[config.mk]
export PLATFORM = ihp-sg13g2
export DESIGN_NAME = pipe_hazard_ctrl
export DESIGN_NICKNAME = d
export VERILOG_FILES = /design/src/rtl/pipe_hazard_ctrl.sv
export SDC_FILE = /design/constraint.sdc
export NUM_CORES = 1
export LEC_CHECK = 0
export BUFFER_PORTS_ARGS = -buffer_cell sg13g2_buf_2
export CAP_MARGIN = 25
export CORE_MARGIN = 18
export CORE_UTILIZATION = 45
export DETAILED_ROUTE_END_ITERATION = 8
export PLACE_DENSITY = 0.81
export SLEW_MARGIN = 25
export SYNTH_ARGS = -nofsm -noshare
export SYNTH_HDL_FRONTEND = slang
export SYNTH_SLANG_ARGS = --single-unit
[constraint.sdc]
create_clock -name clk -period 2 [get_ports clk]
set_input_delay 0.4 -clock clk [delete_from_list [all_inputs] [get_ports clk]]
set_output_delay 0.4 -clock clk [all_outputs]
set_load 0.01 [all_outputs]
[src/rtl/pipe_hazard_ctrl.sv]
// pipe_hazard_ctrl: pipeline stall/flush/forward control with a multi-cycle EX watchdog.
// Define PIPE_HAZARD_CTRL_FWD_EN for EX operand forwarding; otherwise RAW hazards stall in ID.
module pipe_hazard_ctrl #(
  parameter int MD_MAX_CYCLES = 34
) (
  input  logic        clk,
  input  logic        rst,
  input  logic [4:0]  id_rs1,
  input  logic [4:0]  id_rs2,
  input  logic        id_useRs1,
  input  logic        id_useRs2,
  input  logic [4:0]  ex_rs1,
  input  logic [4:0]  ex_rs2,
  input  logic [4:0]  ex_rd,
  input  logic        ex_writeReg,
  input  logic        ex_memRead,
  input  logic [4:0]  me_rd,
  input  logic        me_writeReg,
  input  logic [4:0]  wb_rd,
  input  logic        wb_writeReg,
  input  logic        ex_branchTaken,
  input  logic        ex_mdStart,
  input  logic        md_done,
  output logic        pc_stall,
  output logic        if_id_stall,
  output logic        id_ex_stall,
  output logic        if_id_flush,
  output logic        id_ex_flush,
  output logic        ex_me_flush,
  output logic [1:0]  fwd_a,
  output logic [1:0]  fwd_b,
  output logic        md_timeout,
  output logic [15:0] stall_cnt
);
  typedef enum logic {RUN, MDBUSY} state_t;
  state_t state, stateNext;
  logic [7:0] mdCnt;
  logic loadUse, rawHaz, hazard, wdHit, timeoutSet;
  logic pcStall, ifIdStall, idExStall, ifIdFlush, idExFlush, exMeFlush;
  logic [1:0] fwdA, fwdB;
  assign loadUse = ex_memRead && ex_writeReg && ex_rd != 5'd0 &&
                   ((id_useRs1 && id_rs1 == ex_rd) || (id_useRs2 && id_rs2 == ex_rd));
`ifdef PIPE_HAZARD_CTRL_FWD_EN
  assign fwdA = (me_writeReg && me_rd != 5'd0 && me_rd == ex_rs1) ? 2'b01 :
                (wb_writeReg && wb_rd != 5'd0 && wb_rd == ex_rs1) ? 2'b10 : 2'b00;
  assign fwdB = (me_writeReg && me_rd != 5'd0 && me_rd == ex_rs2) ? 2'b01 :
                (wb_writeReg && wb_rd != 5'd0 && wb_rd == ex_rs2) ? 2'b10 : 2'b00;
  assign rawHaz = 1'b0;
`else
  logic rs1Raw, rs2Raw, unusedExRs;
  // Without forwarding, any in-flight writer of an ID source must drain before ID proceeds.
  assign rs1Raw = id_useRs1 && id_rs1 != 5'd0 &&
                  ((ex_writeReg && id_rs1 == ex_rd) || (me_writeReg && id_rs1 == me_rd) ||
                   (wb_writeReg && id_rs1 == wb_rd));
  assign rs2Raw = id_useRs2 && id_rs2 != 5'd0 &&
                  ((ex_writeReg && id_rs2 == ex_rd) || (me_writeReg && id_rs2 == me_rd) ||
                   (wb_writeReg && id_rs2 == wb_rd));
  assign rawHaz = rs1Raw || rs2Raw;
  assign fwdA = 2'b00;
  assign fwdB = 2'b00;
  assign unusedExRs = ^{ex_rs1, ex_rs2};
`endif
  assign hazard = loadUse || rawHaz;
  assign wdHit = mdCnt == 8'(MD_MAX_CYCLES - 1);
  always_comb begin
    stateNext = state;
    {pcStall, ifIdStall, idExStall, ifIdFlush, idExFlush, exMeFlush} = 6'b0;
    timeoutSet = 1'b0;
    if (state == RUN) begin
      if (ex_mdStart) stateNext = MDBUSY;
      else if (ex_branchTaken) {ifIdFlush, idExFlush} = 2'b11;
      else if (hazard) {pcStall, ifIdStall, idExFlush} = 3'b111;
    end else if (md_done) begin
      stateNext = RUN;
    end else begin
      {pcStall, ifIdStall, idExStall, exMeFlush} = 4'hF;
      stateNext = wdHit ? RUN : MDBUSY;
      timeoutSet = wdHit;
    end
  end
  // Combinational outputs are forced quiet while reset is held.
  assign pc_stall    = rst && pcStall;
  assign if_id_stall = rst && ifIdStall;
  assign id_ex_stall = rst && idExStall;
  assign if_id_flush = rst && ifIdFlush;
  assign id_ex_flush = rst && idExFlush;
  assign ex_me_flush = rst && exMeFlush;
  assign fwd_a = rst ? fwdA : 2'b00;
  assign fwd_b = rst ? fwdB : 2'b00;
  always_ff @(posedge clk or negedge rst) begin
    if (!rst) begin
      state      <= RUN;
      mdCnt      <= 8'd0;
      stall_cnt  <= 16'd0;
      md_timeout <= 1'b0;
    end else begin
      state      <= stateNext;
      mdCnt      <= (state == RUN) ? 8'd0 : mdCnt + 8'd1;
      stall_cnt  <= stall_cnt + {15'd0, pcStall && stall_cnt != 16'hFFFF};
      md_timeout <= md_timeout || timeoutSet;
    end
  end
endmodule

==> impl_results.md, run 1 <==
* Outcome: finished, final reports clean
* Worst setup path startpoint: id_rs1[1]
* Largest area contributor in the netlist: dfrbpq_1
* Max Cap Viol at 0
* Setup slack after layout at 0.192 ns
* Crit path required time at 1.60 ns
* Min-delay src: md_timeout
* Root Driver: buf_4
* Final std cells w/o fill at 256
* H-Tree Depth at 2
* Area Overhead vs Synth at 18.5%
* Leakage power at 196 nW
* Starting Density at 0.473
* Layout Skew at 0.00360 ns
* Clk pin slew, worst setup/hold paths at 0.05 ns
* Post-synth design cell area at 0.00308 mm2
* Measured slew at the worst slew-check pin at 0.241 ns
* Design area at 0.00365 mm2
* Core area at 0.00652 mm2
* Critical path startpoint category: primary input
* DRC viols at 0
* Die ar. at 0.0141 mm2
* RR Startpoint: stall_cnt[2]
* Kind of critical path: in2out
* Wl on Metal2 at 3520 um
* Die Wd at 119 um
* Main area contributors after synthesis: dfrbpq_1, xor2_1, xnor2_1
* Tightest Hold Check Type: reg2reg
* Commonest non-fill, non-tap cells in the layout: buf_2, xor2_1, dfrbpq_1
* Total negative setup slack at 0 ns
* Final Setup Violations at 0
* Initial antenna violation count at 0
* CTS tree: done
* Crit path time final at 1.81 ns
* Ys Warns at 1
* DR iter-0 viols at 78
* Post-DP Area at 0.00357 mm2
* Detailed Place HPWL at 5090 um
* Flops & latches, synth at 26
* Pre-antenna DRT Iters at 4
* Wire length on Metal4 at 60 um
* Final hold vios at 0
* Max-slew headroom at 0.904
* Worst-path fanout max at 4
* Global-route wire length before repair at 9680 um
* Post-CTS resize count at 0
* IR drop worst, VDD at 2020 uV
* Commonest non-fill, non-tap cell in the layout: buf_2
* Die H at 119 um
* Tot GR Track Use at 0.0609
* Routed WL per cell at 23.7 um
* Post-synthesis sequential area ratio at 0.413
* Fmax at 0.553 GHz
* Crit end category: primary output
* Clk sinks at 26
* Rows at 21
* Final period util at 0.904
* Gate Count Post-Synth at 190
* Max clock buf depth at 2
* Largest net degree at the start of global routing at 9
* Pins Over Slew Limit at 0
* Pins over their fanout limit at 0
* Nets at 302
* Cts hold-fix bufs at 0
* RSZ-0062 raised after global routing: false
* Port Buffers at 57
* Share of post-route cells with drive strength above 1 at 0.262
* GP Congestion at 0.506
* Metal3 wire length at 2500 um
* Placed insts at 249
* Tapcells at 0
* Share of the synthesized area in the top cell type at 0.413
* GR Overflow Total at 0
* Via count of the first global-routing pass at 1,579
* CTS buffer count at 5
* Final WL at 6070 um
* Data arrival time of the worst path at 1.41 ns
* Synthesized area per cell at 16.2 um2
* Via Count at 1,431
* Power per cell area at 357 mW/mm2
* Setup Buffers After CTS at 0
* Worst slack at placement at 0.178 ns
* Antenna fix cells at 0
* Worst-skew pair later-pin latency at 0.20 ns
* Routed Antenna Nets at 0
* Synth cell types at 31
* Hold slack at 0.286 ns
* Fill cell count at 367
* Boundary Pins at 73
* Vias/cell at 5.59
## flip-flops by register name (all words and copies together), names as in the netlist
register    cells
stall_cnt      16
md_timeout      1
state           1
mdCnt           8
## through the flow
step                      power [mW]  utilization
after global placement          1.11        0.548
final                           1.30        0.561
after global routing            1.37        0.561
after detailed placement        1.11        0.548
after CTS                       1.31        0.561
after floorplan                0.988            -
## area by class of cell
type,instances,area [um2],share of cell area
multi-input combinational,141,1620,0.444
tie,4,29.0,0.00794
clock inverter,2,10.9,0.00298
sequential,26,1270,0.349
timing repair buffer,64,568,0.155
clock buffer,5,72.6,0.0199
inverter,14,76.2,0.0209
## cell families (layout without fill, tap and decap cells)
family	Yosys count	count (layout)	synth area share
DFF	26	26	0.413
xor gates and xnor gates	47	47	0.221
muxes	2	2	0.0118
AOI/OAI and AO/OA	14	14	0.0453
other	1	4	0.00235
buffers and inverters	22	85	0.0582
and+or+nand+nor	78	78	0.248
## per-layer routing
metal	GRT usage	share of wire	vias up
Metal1	-	-	784
Metal2	0.158	0.58	631
Metal5	0	0	-
Metal4	0	0.0099	0
Metal3	0.0936	0.41	16
## cell usage after synthesis
master	instances
xor2_1	34
dfrbpq_1	26
nand3_1	16
nor2_1	16
inv_1	14
xnor2_1	13
nor4_1	11
nand2_1	7
buf_1	6
a21oi_1	5
o21ai_1	5
nand2b_1	4
nor3_1	4
and2_1	3
nor3_2	3
or4_1	3
a22oi_1	2
and3_1	2
mux2_1	2
nand3b_1	2
nand4_1	2
a21o_1	1
a221oi_1	1
and4_1	1
buf_16	1
buf_4	1
nand2_2	1
nor2b_1	1
nor4_2	1
or3_1	1
tielo	1
## power breakdown
| part | internal, mW | switching, mW |
|---|---|---|
| clock | 0.0955 | 0.110 |
| sequential | 0.793 | 0.0507 |
| combinational | 0.121 | 0.132 |
| total | 1.01 | 0.294 |
## critical path, cell delays in order
cell and delay, ns:
buf_2 0.09, or4_1 0.21, o21ai_1 0.15, nand3b_1 0.11
o21ai_1 0.07, a221oi_1 0.16, nor2b_1 0.12, buf_2 0.11
## worst paths after layout
path | end | slack, ns | cells past startpoint
worst min register to register | md_timeout | 0.29 | 1
worst max-delay path | if_id_stall | 0.19 | 8
worst max register to register | stall_cnt[7] | 0.63 | 7
min in group asynchronous | stall_cnt[11] | 0.40 | 1
max in group asynchronous | stall_cnt[2] | 0.91 | 4
worst min-delay path | md_timeout | 0.29 | 1
(Power assumes the default switching activity.)
==> run 2: changes to the inputs <==
CTS_BUF_LIST = sg13g2_buf_8   (was not set)
==> run 2 against run 1 <==
Effect of this change: cell count unchanged; total power up 8.1%; setup slack improved by 0.0047 ns; sequential cell count stayed put; critical path depth did not move; non-clock buffer count unchanged; register-to-register slack about the same.
==> impl_results.md, run 2 (synthesis results as in run 1) <==
* Outcome: finished, final reports clean
* Cts hold-fix bufs at 0
* Pre-antenna DRT Iters at 4
* Starting Density at 0.473
* Int Pwr at 1.10 mW
* Boundary Pins at 73
* CTS buffer count at 5
* Design area at 0.00370 mm2
* Final std cells w/o fill at 256
* Total negative setup slack at 0 ns
* Share of post-route cells with drive strength above 1 at 0.262
* Final WL at 6100 um
* Die ar. at 0.0141 mm2
* Reg2reg end: stall_cnt[7]
* Measured slew at the worst slew-check pin at 0.228 ns
* Final Setup Violations at 0
* Die Wd at 119 um
* Nets at 302
* Max clock buf depth at 2
* Crit end category: primary output
* Gate power share at 0.180
* Layout Skew at 0.00295 ns
* Psw at 0.304 mW
* Flop-to-flop setup slack at 0.62 ns
* Metal3 Resource Use GR at 0.0926
* H-Tree Depth at 2
* PnR Total Power at 1.41 mW
* Post-layout util at 0.568
* Detailed Place HPWL at 5090 um
* Sequential share of power at 0.602
* Worst hold stages at 1
* IR drop worst, VDD at 2110 uV
* Final hold vios at 0
* Largest registers: stall_cnt (16), mdCnt (8)
* Fmax at 0.555 GHz
* Pins Over Slew Limit at 0
* Clk pwr share at 0.219
* Global-route wire length before repair at 9700 um
* Via Count at 1,423
* Max-slew headroom at 0.909
* Max Cap Viol at 0
* Tot GR Track Use at 0.0615
* Vias/cell at 5.56
* Antenna fix cells at 0
* Leakage power at 195 nW
* Area Overhead vs Synth at 19.9%
* Final period util at 0.902
* Biggest register: stall_cnt
* RR Startpoint: stall_cnt[2]
* Die H at 119 um
* GP Congestion at 0.506
* Pins over their fanout limit at 0
* Routed WL per cell at 23.8 um
* Initial antenna violation count at 0
* Clk sinks at 26
* Post-DP Area at 0.00357 mm2
* Routed Antenna Nets at 0
* Power per cell area at 381 mW/mm2
* RSZ-0062 raised after global routing: false
* CTS tree: done
* Net Sw Frac at 0.216
* Crit path required time at 1.60 ns
* Setup Buffers After CTS at 0
* Commonest non-fill, non-tap cells in the layout: buf_2, xor2_1, dfrbpq_1
* Kind of critical path: in2out
* GR Overflow Total at 0
* Largest net degree at the start of global routing at 9
* Rows at 21
* Hold worst-path end: md_timeout
* Crit path time final at 1.80 ns
* Hold slack at 0.281 ns
* R2R cell count at 7
* Tightest Hold Check Type: reg2reg
* Max FFs per register at 16
* GR peak layer: Metal2
* Critical path startpoint category: primary input
* Root Driver: buf_8
* Setup slack after layout at 0.197 ns
* Min-delay src: md_timeout
* Commonest non-fill, non-tap cell in the layout: buf_2
* Data arrival time of the worst path at 1.40 ns
* Tapcells at 0
* Metal4 global-route usage at 0
* Via count of the first global-routing pass at 1,578
* Worst-skew pair later-pin latency at 0.14 ns
* Post-CTS resize count at 0
* Worst setup path startpoint: id_rs1[1]
* Clk pin slew, worst setup/hold paths at 0.03 ns
* Core area at 0.00652 mm2
* Placed insts at 249
* Port Buffers at 57
* DR iter-0 viols at 77
* Metal2 GRT Util at 0.162
* DRC viols at 0
* Worst slack at placement at 0.178 ns
* Worst-path fanout max at 4
run 2: cell count changes in the layout (fill, tap and decap cells not counted):
| cell | delta |
|---|---|
| buf_4 | -5 |
| buf_8 | +5 |
run 2: how the worst max path moves through the flow:
stage	to	cells after the start
2_1_floorplan	pc_stall	9
3_3_place_gp	if_id_stall	8
3_5_place_dp	if_id_stall	8
4_1_cts	if_id_stall	8
5_1_grt	if_id_stall	8
6_report	if_id_stall	8
run 2: per-layer routing:
layer | part of all wire | routed length (um)
Metal5 | 0 | 0
Metal3 | 0.40 | 2470
Metal4 | 0.010 | 61
Metal2 | 0.58 | 3560
run 2: area by class of cell:
cell class	instances	area (um2)
Sequential cell	26	1270
Multi-Input combinational cell	141	1620
Clock buffer	5	118
Inverter	14	76.2
Clock inverter	2	10.9
Tie cell	4	29.0
Timing Repair Buffer	64	568
Fill cell	362	2820
run 2: critical path: stages:
cell and delay (ns):
buf_2 0.09, or4_1 0.21, o21ai_1 0.15, nand3b_1 0.11, o21ai_1 0.07, a221oi_1 0.16
nor2b_1 0.11, buf_2 0.11
run 2: power groups by stage:
| stage | Sequential (mW) | Combinational [mW] | Clock [mW] |
|---|---|---|---|
| final | 0.848 | 0.253 | 0.308 |
| after global routing | 0.860 | 0.283 | 0.334 |
| after CTS | 0.850 | 0.258 | 0.315 |
| after detailed placement | 0.857 | 0.256 | 0 |
| after global placement | 0.854 | 0.252 | 0 |
| after floorplan | 0.857 | 0.131 | 0 |
==> run 3: changes to the inputs <==
MAX_ROUTING_LAYER = Metal4   (was not set)
==> run 3 against run 2 <==
Effect of this change: cell count stayed put; combinational power barely moved; via count shrank 0.49%; register-to-register slack about the same; wire length is essentially flat; largest cell class unchanged; largest power group unchanged; highest routed layer unchanged.
==> impl_results.md, run 3 (synthesis results as in run 1) <==
* Via count of the first global-routing pass at 1,587
* Hold slack at 0.281 ns
* Post-layout util at 0.568
* Worst-skew pair later-pin latency at 0.14 ns
* Worst-path fanout max at 4
* Via Count at 1,416
* Total negative setup slack at 0 ns
* Crit path cell chain: buf_2 -> or4_1 -> o21ai_1 -> nand3b_1 -> o21ai_1 -> a221oi_1 -> nor2b_1 -> buf_2
* Kind of critical path: in2out
* Die H at 119 um
* Commonest non-fill, non-tap cell in the layout: buf_2
* Final WL at 6100 um
* IR drop worst, VDD at 2110 uV
* Pins over their fanout limit at 0
* Wl on Metal2 at 3560 um
* Setup Buffers After CTS at 0
* Core area at 0.00652 mm2
* Tot GR Track Use at 0.0859
* Cts hold-fix bufs at 0
* CP bufs+invs at 2
* DRC viols at 0
* GP Congestion at 0.628
* Multi-input logic area at 0.00162 mm2
* Power per cell area at 381 mW/mm2
* Vias/cell at 5.53
* Clk pin slew, worst setup/hold paths at 0.03 ns
* Crit path required time at 1.60 ns
* Largest net degree at the start of global routing at 9
* Critical path startpoint category: primary input
* Outcome: finished, final reports clean
* Crit path time final at 1.79 ns
* Wire length on Metal4 at 70 um
* Initial antenna violation count at 0
* Fmax at 0.558 GHz
* GR Overflow Total at 0
* Max-slew headroom at 0.904
* Tightest Hold Check Type: reg2reg
* PnR Total Power at 1.41 mW
* Final hold vios at 0
* Biggest register: stall_cnt
* Nets at 302
* Measured slew at the worst slew-check pin at 0.241 ns
* Routed WL per cell at 23.8 um
* H-Tree Depth at 2
* Crit-path max cell delay at 0.21 ns
* Die ar. at 0.0141 mm2
* Slowest CP cell: or4_1
* Starting Density at 0.473
* Boundary Pins at 73
* Antenna fix cells at 0
* Crit path max-delay family: simple AND/OR/NAND/NOR gates
* Sequential Area at 0.00127 mm2
* Fill cell count at 362
* Post-DP Area at 0.00357 mm2
* Port Buffers at 57
* Tapcells at 0
* Max clock buf depth at 2
* Pins Over Slew Limit at 0
* CTS tree: done
* Share of post-route cells with drive strength above 1 at 0.262
* Clk sinks at 26
* Routed Antenna Nets at 0
* Design area at 0.00370 mm2
* Largest registers: stall_cnt (16), mdCnt (8)
* Post-CTS resize count at 0
* Global-route wire length before repair at 9760 um
* Data arrival time of the worst path at 1.39 ns
* Area Overhead vs Synth at 19.9%
* Metal3 wire length at 2470 um
* Commonest non-fill, non-tap cells in the layout: buf_2, xor2_1, dfrbpq_1
* Final period util at 0.895
* Pre-antenna DRT Iters at 4
* Die Wd at 119 um
* Max FFs per register at 16
* Root Driver: buf_8
* Final Setup Violations at 0
* Leakage power at 195 nW
* Rows at 21
* Max Cap Viol at 0
* Crit end category: primary output
* RSZ-0062 raised after global routing: false
* DR iter-0 viols at 82
* CTS buffer count at 5
* Detailed Place HPWL at 5090 um
* Layout Skew at 0.00276 ns
## run 3: through the flow
| stage | worst slack [ns] | std cells |
|---|---|---|
| 3_3_place_gp | 0.185 | 249 |
| 6_report | 0.209 | 256 |
| 3_5_place_dp | 0.178 | 249 |
| 5_1_grt | 0.0375 | 256 |
| 2_1_floorplan | 0.278 | 193 |
| 4_1_cts | 0.178 | 256 |
## run 3: final timing paths
path	from	cells after the start	end	slack, ns
min in group asynchronous	rst	1	stall_cnt[11]	0.46
setup / recovery	id_rs1[1]	8	if_id_stall	0.21
max in group asynchronous	rst	4	stall_cnt[2]	0.86
hold / removal	md_timeout	1	md_timeout	0.28
setup reg to reg	stall_cnt[2]	7	stall_cnt[7]	0.62
hold reg to reg	md_timeout	1	md_timeout	0.28
## run 3: layer usage
layer,track usage,vias to the layer above,share of wire
Metal5,-,-,0
Metal4,0,0,0.011
Metal3,0.0926,18,0.40
Metal2,0.163,611,0.58
Metal1,-,787,-
## run 3: layout make-up
class | count | area share
tie | 4 | 0.00785
clock buffer | 5 | 0.0319
clock inverter | 2 | 0.00294
inverter | 14 | 0.0206
sequential | 26 | 0.344
multi-input combinational | 141 | 0.439
timing repair buffer | 64 | 0.154
## run 3: power by group
group	total, mW	switching (mW)	internal [mW]
Sequential	0.848	0.0513	0.796
Clock	0.307	0.120	0.187
Combinational	0.253	0.132	0.121
